==> config.mk <==
export PLATFORM = ihp-sg13g2
export DESIGN_NAME = logic_unit
export DESIGN_NICKNAME = d
export VERILOG_FILES = /design/src/rtl/cpu_pkg.sv /design/src/rtl/logic_unit_core.sv /design/src/rtl/logic_unit.sv
export SDC_FILE = /design/constraint.sdc
export NUM_CORES = 1
export LEC_CHECK = 0
export BUFFER_PORTS_ARGS = -buffer_cell sg13g2_buf_2
export CAP_MARGIN = 10
export CORE_MARGIN = 20
export CORE_UTILIZATION = 30
export CTS_CLUSTER_DIAMETER = 150
export DETAILED_ROUTE_END_ITERATION = 7
export GPL_TIMING_DRIVEN = 0
export HOLD_SLACK_MARGIN = 0.03
export PLACE_DENSITY_LB_ADDON = 0.25
export SLEW_MARGIN = 20
export SYNTH_ARGS = -nofsm -noshare
export SYNTH_HDL_FRONTEND = slang
export SYNTH_HIERARCHICAL = 1
export SYNTH_SLANG_ARGS = --single-unit
==> constraint.sdc <==
create_clock -name clk -period 1.9 [get_ports clk]
set_clock_uncertainty 0.15 [all_clocks]
set_input_delay 0.095 -clock clk [delete_from_list [all_inputs] [get_ports clk]]
set_output_delay 0.095 -clock clk [all_outputs]
set_load 0.005 [all_outputs]
==> src/rtl/cpu_pkg.sv <==
// -----------------------------------------------------------------------------
// cpu_pkg
// Shared definitions for the CPU datapath logic operations.
//   op_t          : 3-bit operation select
//   OP_AND..OP_PASSB : operation encodings (bitwise, applied per bit)
// -----------------------------------------------------------------------------
package cpu_pkg;

   typedef logic [2:0] op_t;

   localparam op_t OP_AND   = 3'd0;
   localparam op_t OP_OR    = 3'd1;
   localparam op_t OP_NOR   = 3'd2;
   localparam op_t OP_NAND  = 3'd3;
   localparam op_t OP_XOR   = 3'd4;
   localparam op_t OP_XNOR  = 3'd5;
   localparam op_t OP_NOTA  = 3'd6;
   localparam op_t OP_PASSB = 3'd7;

endpackage

==> src/rtl/logic_unit_core.sv <==
// -----------------------------------------------------------------------------
// logic_unit_core
// Purely combinational bitwise operation stage.
//   op_i   : operation select (cpu_pkg encoding)
//   a_i    : operand A, WIDTH bits (ignored for PASS B)
//   b_i    : operand B, WIDTH bits (ignored for NOT A)
//   y_o    : result, WIDTH bits
//   zero_o : y_o is all zeros
//   ones_o : y_o is all ones
// -----------------------------------------------------------------------------
module logic_unit_core
   import cpu_pkg::*;
#(
   parameter int WIDTH = 8
) (
   input  op_t              op_i,
   input  logic [WIDTH-1:0] a_i,
   input  logic [WIDTH-1:0] b_i,
   output logic [WIDTH-1:0] y_o,
   output logic             zero_o,
   output logic             ones_o
);

   always_comb begin
      y_o = '0;
      case (op_i)
         OP_AND:   y_o = a_i & b_i;
         OP_OR:    y_o = a_i | b_i;
         OP_NOR:   y_o = ~(a_i | b_i);
         OP_NAND:  y_o = ~(a_i & b_i);
         OP_XOR:   y_o = a_i ^ b_i;
         OP_XNOR:  y_o = ~(a_i ^ b_i);
         OP_NOTA:  y_o = ~a_i;
         OP_PASSB: y_o = b_i;
         default:  y_o = '0;
      endcase
   end

   assign zero_o = (y_o == '0);
   assign ones_o = &y_o;

endmodule

==> src/rtl/logic_unit.sv <==
// -----------------------------------------------------------------------------
// logic_unit
// Registered bitwise logic unit with valid/ready handshakes and a two-entry
// output skid buffer (main + skid), sustaining one result per cycle.
//   clk, rst_n            : clock, asynchronous active-low reset
//   in_valid/in_ready     : input handshake (in_ready depends on state only)
//   in_op, in_a, in_b     : operation select and WIDTH-bit operands
//   out_valid/out_ready   : output handshake
//   out_y                 : result from the main entry
//   out_zero, out_ones    : flags captured alongside the result
//   txn_count             : accepted inputs modulo 2^COUNT_W
// -----------------------------------------------------------------------------
module logic_unit
   import cpu_pkg::*;
#(
   parameter int WIDTH   = 8,
   parameter int COUNT_W = 16
) (
   input  logic               clk,
   input  logic               rst_n,
   input  logic               in_valid,
   output logic               in_ready,
   input  op_t                in_op,
   input  logic [WIDTH-1:0]   in_a,
   input  logic [WIDTH-1:0]   in_b,
   output logic               out_valid,
   input  logic               out_ready,
   output logic [WIDTH-1:0]   out_y,
   output logic               out_zero,
   output logic               out_ones,
   output logic [COUNT_W-1:0] txn_count
);

   // Stored entry layout: {ones, zero, y}
   localparam int EW = WIDTH + 2;

   logic [WIDTH-1:0]   core_y;
   logic               core_zero;
   logic               core_ones;
   logic [EW-1:0]      core_word;

   logic               main_vld_q, main_vld_d;
   logic [EW-1:0]      main_q,     main_d;
   logic               skid_vld_q, skid_vld_d;
   logic [EW-1:0]      skid_q,     skid_d;
   logic [COUNT_W-1:0] cnt_q,      cnt_d;

   logic               accept;
   logic               pop;
   logic               main_load_core;
   logic               main_load_skid;
   logic               skid_load;

   logic_unit_core #(
      .WIDTH (WIDTH)
   ) u_core (
      .op_i   (in_op),
      .a_i    (in_a),
      .b_i    (in_b),
      .y_o    (core_y),
      .zero_o (core_zero),
      .ones_o (core_ones)
   );

   assign core_word = {core_ones, core_zero, core_y};

   // Registered-only ready: the skid slot is the only thing that can refuse.
   assign in_ready = !skid_vld_q;
   assign accept   = in_valid && in_ready;
   assign pop      = main_vld_q && out_ready;

   always_comb begin
      main_vld_d     = main_vld_q;
      skid_vld_d     = skid_vld_q;
      main_load_core = 1'b0;
      main_load_skid = 1'b0;
      skid_load      = 1'b0;
      if (!main_vld_q || pop) begin
         // Main is free this edge; an older skid result has priority over a
         // new input (and in_ready is low whenever skid is full anyway).
         if (skid_vld_q) begin
            main_load_skid = 1'b1;
            main_vld_d     = 1'b1;
            skid_vld_d     = 1'b0;
         end else if (accept) begin
            main_load_core = 1'b1;
            main_vld_d     = 1'b1;
         end else begin
            main_vld_d     = 1'b0;
         end
      end else if (accept) begin
         // Main stalled: park the new result in skid.
         skid_load  = 1'b1;
         skid_vld_d = 1'b1;
      end
   end

   always_comb begin
      main_d = main_q;
      if (main_load_skid) begin
         main_d = skid_q;
      end else if (main_load_core) begin
         main_d = core_word;
      end
   end

   assign skid_d = skid_load ? core_word : skid_q;
   assign cnt_d  = accept ? cnt_q + COUNT_W'(1) : cnt_q;

   always_ff @(posedge clk or negedge rst_n) begin
      if (!rst_n) begin
         main_vld_q <= 1'b0;
         main_q     <= '0;
         skid_vld_q <= 1'b0;
         cnt_q      <= '0;
      end else begin
         main_vld_q <= main_vld_d;
         main_q     <= main_d;
         skid_vld_q <= skid_vld_d;
         cnt_q      <= cnt_d;
      end
   end

   // Skid payload is only meaningful while skid_vld_q is set, so it needs no reset.
   always_ff @(posedge clk) begin
      skid_q <= skid_d;
   end

   assign out_valid = main_vld_q;
   assign out_y     = main_q[WIDTH-1:0];
   assign out_zero  = main_q[WIDTH];
   assign out_ones  = main_q[WIDTH+1];
   assign txn_count = cnt_q;

endmodule

# --- After elaboration in Yosys (flattened, before gate mapping) ---
# Cells that the tools add are included.
# Widths: inputs -> output; s select.
totals:
  reg_bits: 38
  word_cells: 42
  out_inout_bits: 28
  inputBits: 23
op_classes:
  n_bitwise: 7
  addsub: 1
  mux: 12
  n_eq_ne: 7
  n_reduce_logical: 10
op_table:
  columns: ["operator", "n"]
  rows:
  - ["$pmux 8 s8", 1]
  - ["$not 8->8", 4]
  - ["$mux 10", 2]
  - ["$add 16x1->16 const B", 1]
  - ["$eq 3x3->1 const B", 4]
  - ["$mux 1", 9]
  - ["$and 8x8->8", 1]
  - ["$logic_not 8->1", 1]
  - ["$or 8x8->8", 1]
  - ["$reduce_and 8->1", 1]
  - ["$xor 8x8->8", 1]
  - ["$eq 3x2->1 const B", 2]
  - ["$reduce_bool 2->1", 2]
  - ["$eq 3x1->1 const B", 1]
  - ["$logic_not 3->1", 1]
  - ["$logic_and 1x1->1", 2]
  - ["$logic_not 1->1", 2]
  - ["$logic_or 1x1->1", 1]

# --- Logic depth before layout (Yosys ltp) ---
# Gate-level depths: netlist (run 1).
depth:
  ltp_word: 7
  ltp_mapped: 12
  ltp_nobuf: 9

# --- Cells and area by module ---
# The synthesis (run 1) kept the hierarchy.
modules_own_cells:
  columns: ["module", "instances", "area_each_um2", "cells_per_inst", "seq_area_each_um2"]
  rows:
  - ["logic_unit", 1, 2916.8, 132, 1861.6]
  - ["logic_unit_core", 1, 1444.2, 139, 0.0]

# --- Least setup slack after synthesis (run 1) ---
# OpenSTA, ideal clock, no wires.
synth_timing:
  path_type: "input-to-reg"
  startpoint: "in in_op[0]"
  endpoint: "reg main_q[9]"
  setup_time_ns: 0.128
  path_buffers: 2
  t_arrival_ns: 1.135
  path_slack_ns: 0.487
  t_required_ns: 1.622
  stages: 11
  cell_sequence: "buf_8 > and2_1 > buf_4 > a221oi_1 > nor2_1 > nor3_2 > nand4_1 > nor4_2 > and2_1 > a22oi_1 > o21ai_1"
synth_between:
  elab_chain_cells: 5
  word_cells_on_any_way: 12
  classes_between: "7 x eq/ne; 3 x mux; 2 x reduce/logical"
synth_lines:
  columns: ["item", "line", "text"]
  rows:
  - ["start: declaration", "logic_unit.sv:23", "input op_t in_op,"]
  - ["$eq 3x3->1 (tied with other cells)", "logic_unit_core.sv:26", "case (op_i)"]
  - ["$pmux 8 s8 *", "logic_unit_core.sv:26", null]
  - ["named net core_y[7]", "logic_unit.sv:37", "logic [WIDTH-1:0] core_y;"]
  - ["$reduce_and 8->1 *", "logic_unit_core.sv:40", "assign ones_o = &y_o;"]
  - ["named net core_ones", "logic_unit.sv:39", "logic core_ones;"]
  - ["$mux 10 *", "logic_unit.sv:102", "end else if (main_load_core) begin"]
  - ["$mux 10 *", "logic_unit.sv:100", "if (main_load_skid) begin"]
  - ["end signal: assignment", "logic_unit.sv:118", "main_q <= main_d;"]
  - ["end: declaration", "logic_unit.sv:43", "logic [EW-1:0] main_q, main_d;"]
# Mark *: on every way through the listed nets, which the timed path passes. The rest lies on a longest branch. The select of a mux whose other input is x is not followed.
# A chain may end at the register's enable or synchronous reset.

# --- Worst setup path after layout (run 1) ---
layout_timing:
  startpoint: "in in_op[1]"
  endpoint: "reg main_q[9]"
# The elaborated chain is that of the path after synthesis.

==> metrics.yaml, run 1 <==
yosys-top-cells-area: "dfrbpq_1, mux2_1, a22oi_1"
io_pins: 51
maxCapViolations: 0
clockRootBuffer: "buf_4"
hold_class: "input port to register"
tns_ns: 0
p_leak_nw: 572
die_h_um: 161
path_cells: "buf_2 -> buf_8 -> buf_1 -> buf_2 -> buf_1 -> nand4_1 -> o21ai_1 -> nor3_1 -> nand2_1 -> nor4_2 -> and2_1 -> a22oi_1 -> o21ai_1"
htreeDepth: 3
final-instance-count-excl-fill: 364
rr_worst_depth: 5
drv_fanout: 0
dieArea_um2: 25800
nets: 387
overflow: 0
tightest_slew_ns: 0.341
seq_power_share_pct: 64.5
fin_crit_ns: 1.76
synth_area_um2: 4360
post-place-ws_ns: -0.127
finish.instance_area_um2: 5210
yosysSeqAreaShare_pct: 42.7
ys_ff_latch: 38
cts.sinks: 38
regToRegSetupSlack_ns: 0.59
grt_pass1_vias: 2228
row_count: 31
fp.dieW_um: 161
worstSetupStartpoint: "in_op[1]"
power_frac_clock_pct: 16.3
antenna_found_initial: 0
num_vias: 2211
r2r_start: "txn_count[1]"
viasPerCell: 6.07
placed_area_um2: 5020
synth_largest_type_area_fraction_pct: 42.7
worstReg2RegEnd: "txn_count[10]"
postSynthAreaPerCell_um2: 16.1
wl_per_cell_um: 26.4
synth_top_area_cell: "dfrbpq_1"
timing.fmax_ghz: 0.570
tap_cells: 0
switching_share_pct: 21.5
wl_metal3_um: 4120
drive_above_1_share_pct: 21.2
power_frac_comb_pct: 19.3
power_mw: 2.18
final_core_util_pct: 37.1
place.gp.congestion: 0.493
slowest_stage: "nor3_1"
clkLatencyLatePin_ns: 0.23
dr.first_iter.drc_count: 118
timing.final.hold_violations: 0
cp-end-kind: "register"
critPathMaxFanout: 8
hold_ws_ns: 0.0646
worstPathRequired_ns: 1.84
grtUsageTotal_pct: 5.15
wirelength_um: 9610
setup_slack_ns: 0.144
highest_layer: "Metal4"
endpoint: "main_q[9]"
cts_tree: "built"
intPower_mw: 1.71
placedCellCount: 349
num_antenna_cells: 0
crit_buf_inv: 5
clock_path_buffers: 2
cp.depth: 13
path_delay_family: "simple AND/OR/NAND/NOR gates"
rsz0062_at_grt: "no"
grt_max_degree: 9
path_class: "input port to register"
core_area_um2: 14100
status: "finished clean"
initial_core_util_pct: 31.0
period_share_pct: 92.4
yosysMostFrequentCell: "dfrbpq_1"
p_per_area_nw_per_um2: 418
drc: 0
dr.pass1.iters: 4
synth_commonest_cells: "dfrbpq_1, o21ai_1, a22oi_1, nor2_1, mux2_1"
antenna_left: 0
grt_pass1_wl_um: 15000
synthDistinctLibCells: 31
route.metal4.wl_um: 105
synth_warnings: 4
p_sw_mw: 0.468
slowest_delay_ns: 0.30
start_kind: "input port"
synthFlopType: "dfrbpq_1"
portBuffers: 48
synthCells: 271
worstPathArrival_ns: 1.70
syn_to_final_growth_pct: 19.6
dp_hpwl_um: 7340
wl_metal2_um: 5380
cts_inserted_buffers: 9
setup_violations: 0
clk_transition_reported_paths_ns: 0.04
relSlewSlack_pct: 86.4
peakVddDrop_v: 0.00517
finalMaxSlewViolations: 0
nFillCells: 939
-- power groups by stage --
| stage | registers (mW) | clock network (mW) | logic [mW] |
|---|---|---|---|
| CTS | 1.41 | 0.364 | 0.427 |
| finish | 1.40 | 0.354 | 0.420 |
| detailed placement | 1.42 | 0 | 0.420 |
| global route | 1.42 | 0.398 | 0.470 |
| global placement | 1.41 | 0 | 0.405 |
| floorplan | 1.40 | 0 | 0.231 |
-- layer usage --
metal	vias to the layer above	track usage, %
Metal1	1175	-
Metal2	1012	13.2
Metal3	24	8.01
Metal4	0	0
Metal5	-	0
-- cells by family after synthesis --
logic type                after synthesis  synth area share, %
AOI/OAI and AO/OA                      69                 15.7
buffers and inverters                  27                 6.49
other                                   1                0.166
xor gates and xnor gates               16                 5.33
and+or+nand+nor                       102                 22.2
DFF                                    38                 42.7
muxes                                  18                 7.49
-- worst reg2reg max path: stages, from the launching register on --
cell,delay (ns)
dfrbpq_1,0.23
nand3_1,0.16
nor4_2,0.18
buf_1,0.20
nand4_1,0.17
xnor2_1,0.11
-- final cells by class --
class	count	area (um2)	share of cell area (%)
Clock inverter	2	10.9	0.209
Clock buffer	9	131	2.51
Buffer	16	221	4.24
Multi-Input combinational cell	205	2210	42.4
Timing Repair Buffer	73	644	12.4
Sequential cell	38	1860	35.7
Inverter	11	63.5	1.22
Tie cell	10	72.6	1.39
-- state kept, by name (all words and copies together) (netlist names) --
name / count
skid_vld_q: 1
txn_count: 16
skid_q: 10
out_valid: 1
main_q: 10
-- what timing repair did --
item	in CTS	in global routing
endpoints found under the hold margin	5	0
gates resized for setup	0	1
endpoints found under the setup margin	0	1
setup buffers	0	1
hold buffers	3	0
-- layout by cell type, fill, tap and decap left out, drive strengths merged --
master / Yosys / final
nor4: 3 / 3
xnor2: 12 / 12
buf: 16 / 95
dfrbpq: 38 / 38
nor2b: 3 / 3
xor2: 4 / 4
nand2b: 13 / 13
nand2: 14 / 14
inv: 11 / 13
and3: 5 / 5
and4: 2 / 2
mux2: 18 / 18
and2: 7 / 7
nand4: 10 / 10
o21ai: 26 / 26
or2: 6 / 6
a22oi: 22 / 22
a21oi: 17 / 17
a21o: 2 / 2
nand3: 7 / 7
a221oi: 2 / 2
nor2: 19 / 19
nor3: 13 / 13
dlygate4sd3: 0 / 3
tiehi: 1 / 10
-- how the worst min path moves through the flow --
stage / start / to / slack, ns / cells past startpoint
floorplan: rst_n / main_q[0] / 0.04 / 0
global placement: txn_count[15] / txn_count[15] / 0.12 / 1
detailed placement: txn_count[15] / txn_count[15] / 0.12 / 1
CTS: in_b[1] / skid_q[1] / 0.06 / 4
global route: in_b[1] / skid_q[1] / 0.06 / 4
finish: in_b[1] / skid_q[1] / 0.06 / 4
Power figures use the tool's default switching activity.
==> run 2, diff against run 1 <==
--- a/config.mk
+++ b/config.mk
@@ -14,6 +14,7 @@
 export GPL_TIMING_DRIVEN = 0
 export HOLD_SLACK_MARGIN = 0.03
 export PLACE_DENSITY_LB_ADDON = 0.25
+export RECOVER_POWER = 100
 export SLEW_MARGIN = 20
 export SYNTH_ARGS = -nofsm -noshare
 export SYNTH_HDL_FRONTEND = slang
==> metrics.yaml, run 2 (synthesized netlist as in run 1, its figures left out) <==
status: "finished clean"
hold_ws_ns: 0.0644  # -0.000187 ns
place.gp.congestion: 0.493  # unchanged
cts_inserted_buffers: 9  # unchanged
dr.first_iter.drc_count: 124  # +5.1%
tightest_slew_ns: 0.328  # -0.0137 ns
path_delay_family: "simple AND/OR/NAND/NOR gates"
critPathMaxFanout: 8  # unchanged
hold_depth: 4  # unchanged
cts_tree: "built"
drc: 0  # unchanged
core_area_um2: 14100  # unchanged
die_h_um: 161  # unchanged
timing.fmax_ghz: 0.574  # +0.75%
slowest_stage: "nor3_1"
syn_to_final_growth_pct: 17.9
final_cell_mix: "buf_1, dfrbpq_1, o21ai_1, a22oi_1, buf_2"
wirelength_um: 9550  # -0.60%
path_class: "input port to register"
nFillCells: 960  # +2.2%
grt_pass1_wl_um: 15000  # unchanged
cp-end-kind: "register"
drv_fanout: 0  # unchanged
period_share_pct: 91.7  # -0.69 points
nets: 387  # unchanged
initial_core_util_pct: 31.0  # unchanged
dr.pass1.iters: 4  # unchanged
fp.dieW_um: 161  # unchanged
wl_per_cell_um: 26.2  # -0.60%
num_antenna_cells: 0  # unchanged
grt_pass1_vias: 2228  # unchanged
cts.sinks: 38  # unchanged
rsz0062_at_grt: "no"
p_leak_nw: 572  # -0.11%
dieArea_um2: 25800  # unchanged
worstPathRequired_ns: 1.84  # about the same
path_cells: "buf_2 -> buf_8 -> buf_1 -> buf_2 -> buf_1 -> nand4_1 -> o21ai_1 -> nor3_1 -> nand2_1 -> nor4_2 -> and2_1 -> a22oi_1 -> o21ai_1"
crit_buf_inv: 5  # unchanged
drive_above_1_share_pct: 12.1  # -9.1 points
p_per_area_nw_per_um2: 417  # -0.12%
num_vias: 2223  # +0.54%
dp_hpwl_um: 7340  # unchanged
antenna_left: 0  # unchanged
finalMaxSlewViolations: 0  # unchanged
grt_max_degree: 9  # unchanged
clk_transition_reported_paths_ns: 0.04  # about the same
grtUsageTotal_pct: 5.15  # unchanged
rr_worst_depth: 5  # unchanged
hold_class: "input port to register"
portBuffers: 48  # unchanged
row_count: 31  # unchanged
maxCapViolations: 0  # unchanged
largest_register_ffs: 16  # unchanged
io_pins: 51  # unchanged
placedCellCount: 349  # unchanged
clkLatencyLatePin_ns: 0.23  # about the same
clockRootBuffer: "buf_4"
start_kind: "input port"
overflow: 0  # unchanged
tns_ns: 0  # unchanged
final_common_cell: "buf_1"
cp.depth: 13  # unchanged
peakVddDrop_v: 0.00649  # +26%
viasPerCell: 6.11  # +0.54%
fin_crit_ns: 1.74  # -0.0131 ns
relSlewSlack_pct: 86.9  # +0.55 points
antenna_found_initial: 0  # unchanged
regArea_um2: 1860  # unchanged
timing.final.hold_violations: 0  # unchanged
slowest_delay_ns: 0.29  # about the same
htreeDepth: 3  # unchanged
multi_input_area_um2: 2190  # -0.74%
final-instance-count-excl-fill: 364  # unchanged
worstPathArrival_ns: 1.68  # -0.02 ns
tap_cells: 0  # unchanged
clock_path_buffers: 2  # unchanged
setup_violations: 0  # unchanged
[run 2: changes by cell type in the layout (fill, tap and decap cells not counted)]
cell	previous run	this run
buf_2	53	22
nand2b_2	1	0
buf_1	26	57
nor4_2	2	1
nor4_1	1	2
nand2b_1	12	13
[run 2: power breakdown]
| part | switching [mW] | internal, mW |
|---|---|---|
| combinational | 0.194 | 0.197 |
| clock | 0.176 | 0.176 |
| sequential | 0.0907 | 1.31 |
[run 2: final timing paths]
kind | startpoint | endpoint | slack, ns
worst max register to register | skid_vld_q | txn_count[10] | 0.49
worst min-delay path | in_b[1] | skid_q[1] | 0.06
worst min register to register | txn_count[15] | txn_count[15] | 0.13
worst max-delay path | in_op[1] | main_q[9] | 0.16
min in group asynchronous | rst_n | txn_count[5] | 0.09
max in group asynchronous | rst_n | main_q[7] | 1.19
[run 2: routing by layer]
metal   up-vias  global-route usage, %  wire length (um)
Metal4        0                      0               162
Metal2     1013                   13.2              5270
Metal3       36                   8.01              4120
Metal1     1174                      -                 -
Metal5        -                      0                 0
[run 2: layout make-up]
cell class	instances	area share, %
repair buffers	73	11.5
flip-flops and latches	38	36.2
tie cells	10	1.41
clock buffers	9	2.54
multi-input cells	205	42.7
inverters	11	1.24
plain buffers	16	4.27
clock inverters	2	0.212
[run 2: what timing repair did]
| action | 4_1_cts | 5_1_grt |
|---|---|---|
| setup buffers | 0 | 1 |
| setup endpoints to repair | 0 | 1 |
| endpoints found under the hold margin | 5 | 0 |
| hold buffers | 3 | 0 |
| gates resized for setup | 0 | 1 |
[run 2: tightest hold or removal path: cells and delay by family]
family / cells / cell delay (ns)
buffers and inverters: 1 / 0.07
multiplexers: 1 / 0.11
AND/OR/NAND/NOR: 1 / 0.07
AO/OA/AOI/OAI: 1 / 0.06
[run 2: metrics by stage]
stage | area [um2] | setup slack (ns) | utilization, % | total power, mW
global route | 5140 | 0.00288 | 36.6 | 2.26
floorplan | 4430 | 0.487 | - | 1.63
CTS | 5210 | 0.0932 | 37.0 | 2.20
detailed placement | 5020 | -0.127 | 35.7 | 1.84
global placement | 4860 | 0.0909 | 34.6 | 1.82
finish | 5140 | 0.157 | 36.6 | 2.15
==> run 3, diff against run 2 <==
--- a/config.mk
+++ b/config.mk
@@ -8,7 +8,7 @@
 export BUFFER_PORTS_ARGS = -buffer_cell sg13g2_buf_2
 export CAP_MARGIN = 10
 export CORE_MARGIN = 20
-export CORE_UTILIZATION = 30
+export CORE_UTILIZATION = 45
 export CTS_CLUSTER_DIAMETER = 150
 export DETAILED_ROUTE_END_ITERATION = 7
 export GPL_TIMING_DRIVEN = 0
==> metrics.yaml, run 3 (synthesized netlist as in run 1, its figures left out) <==
grt_pass1_vias: 2217  # -0.49%
fp.dieW_um: 138  # -14%
rr_worst_depth: 5  # unchanged
largest_register_ffs: 16  # unchanged
syn_to_final_growth_pct: 18.4
worstPathArrival_ns: 1.67  # about the same
num_vias: 2221  # -0.090%
wl_per_cell_um: 24.5  # -6.5%
drv_fanout: 0  # unchanged
drc: 0  # unchanged
dr.first_iter.drc_count: 138  # +11%
final_common_cell: "buf_1"
clock_path_buffers: 2  # unchanged
timing.fmax_ghz: 0.577  # +0.61%
cp-end-kind: "register"
dieArea_um2: 19200  # -26%
setup_violations: 0  # unchanged
place.gp.congestion: 0.478  # -3.1%
power_mw: 2.14  # about the same
clockRootBuffer: "buf_4"
overflow: 0  # unchanged
path_class: "input port to register"
grtUsageTotal_pct: 6.52  # +1.4 points
final_cell_mix: "buf_1, dfrbpq_1, o21ai_1, a22oi_1, buf_2"
cts.sinks: 38  # unchanged
hold_ws_ns: 0.0626  # -0.00176 ns
fin_crit_ns: 1.73  # -0.0105 ns
dp_hpwl_um: 7200  # -1.9%
cts_inserted_buffers: 9  # unchanged
p_leak_nw: 279  # -51%
critPathMaxFanout: 8  # unchanged
relSlewSlack_pct: 89.2  # +2.3 points
antenna_left: 0  # unchanged
grt_pass1_wl_um: 14300  # -4.9%
timing.final.hold_violations: 0  # unchanged
tns_ns: 0  # unchanged
num_antenna_cells: 0  # unchanged
htreeDepth: 3  # unchanged
core_area_um2: 9250  # -34%
viasPerCell: 6.08  # -0.36%
portBuffers: 48  # unchanged
io_pins: 51  # unchanged
maxCapViolations: 0  # unchanged
final_core_util_pct: 55.8  # +19 points
wirelength_um: 8950  # -6.3%
finalMaxSlewViolations: 0  # unchanged
nets: 388  # +0.26%
cts_tree: "built"
antenna_found_initial: 0  # unchanged
tap_cells: 0  # unchanged
die_h_um: 138  # -14%
dr.pass1.iters: 4  # unchanged
worstPathRequired_ns: 1.84  # about the same
initial_core_util_pct: 47.1  # +16 points
hold_depth: 4  # unchanged
setup_slack_ns: 0.168  # +0.0105 ns
grt_max_degree: 9  # unchanged
tightest_slew_ns: 0.271  # -0.0564 ns
p_per_area_nw_per_um2: 415  # -0.52%
rsz0062_at_grt: "no"
peakVddDrop_v: 0.00578  # -11%
post-place-ws_ns: -0.0901  # +0.0371 ns
clk_transition_reported_paths_ns: 0.04  # about the same
hold_class: "input port to register"
row_count: 25  # -19%
period_share_pct: 91.2  # -0.55 points
status: "finished clean"
clkLatencyLatePin_ns: 0.22  # about the same
drive_above_1_share_pct: 12.1  # -0.033 points
start_kind: "input port"
-- run 3: timing repair --
action,CTS,global route
setup buffers,0,0
hold endpoints to repair,7,0
hold buffers,4,0
endpoints found under the setup margin,0,1
gates resized for setup,0,2
-- run 3: routing by layer --
| layer | share of wire (%) | up-vias | GRT usage [%] | routed length (um) |
|---|---|---|---|---|
| Metal1 | - | 1176 | - | - |
| Metal2 | 55 | 993 | 17.3 | 4930 |
| Metal3 | 42 | 52 | 9.72 | 3790 |
| Metal4 | 2.7 | 0 | 0 | 241 |
| Metal5 | 0 | - | 0 | 0 |
-- run 3: area by class of cell --
cell class	count	area, um2
Clock buffer	9	131
Clock inverter	2	10.9
Multi-Input combinational cell	205	2200
Timing Repair Buffer	74	608
Sequential cell	38	1860
Buffer	16	218
Tie cell	10	72.6
Inverter	11	61.7
Fill cell	540	4090
-- run 3: where the power goes --
group / switching [mW] / internal (mW)
Combinational: 0.197 / 0.198
Sequential: 0.0899 / 1.31
Clock: 0.171 / 0.176
-- run 3: worst max-delay path: stages --
cell	delay (ns)
buf_2	0.08
buf_8	0.08
buf_1	0.15
inv_1	0.19
a221oi_1	0.20
nor2_1	0.08
nor3_2	0.15
nand4_1	0.18
nor4_2	0.19
and2_1	0.13
a22oi_1	0.05
o21ai_1	0.09
-- run 3: worst paths after layout --
path                               start  slack [ns]            end
max in group asynchronous          rst_n        0.66   txn_count[0]
hold reg to reg            txn_count[15]        0.14  txn_count[15]
setup / recovery                in_op[1]        0.17      main_q[9]
hold / removal                   in_b[1]        0.06      skid_q[1]
min in group asynchronous          rst_n        0.39   txn_count[6]
setup reg to reg              skid_vld_q        0.47  txn_count[15]
-- run 3: metrics by stage --
stage	area, um2	cells
final	5160	365
after global routing	5160	365
after CTS	5230	365
after detailed placement	5020	350
after global placement	4860	328
after floorplan	4430	280
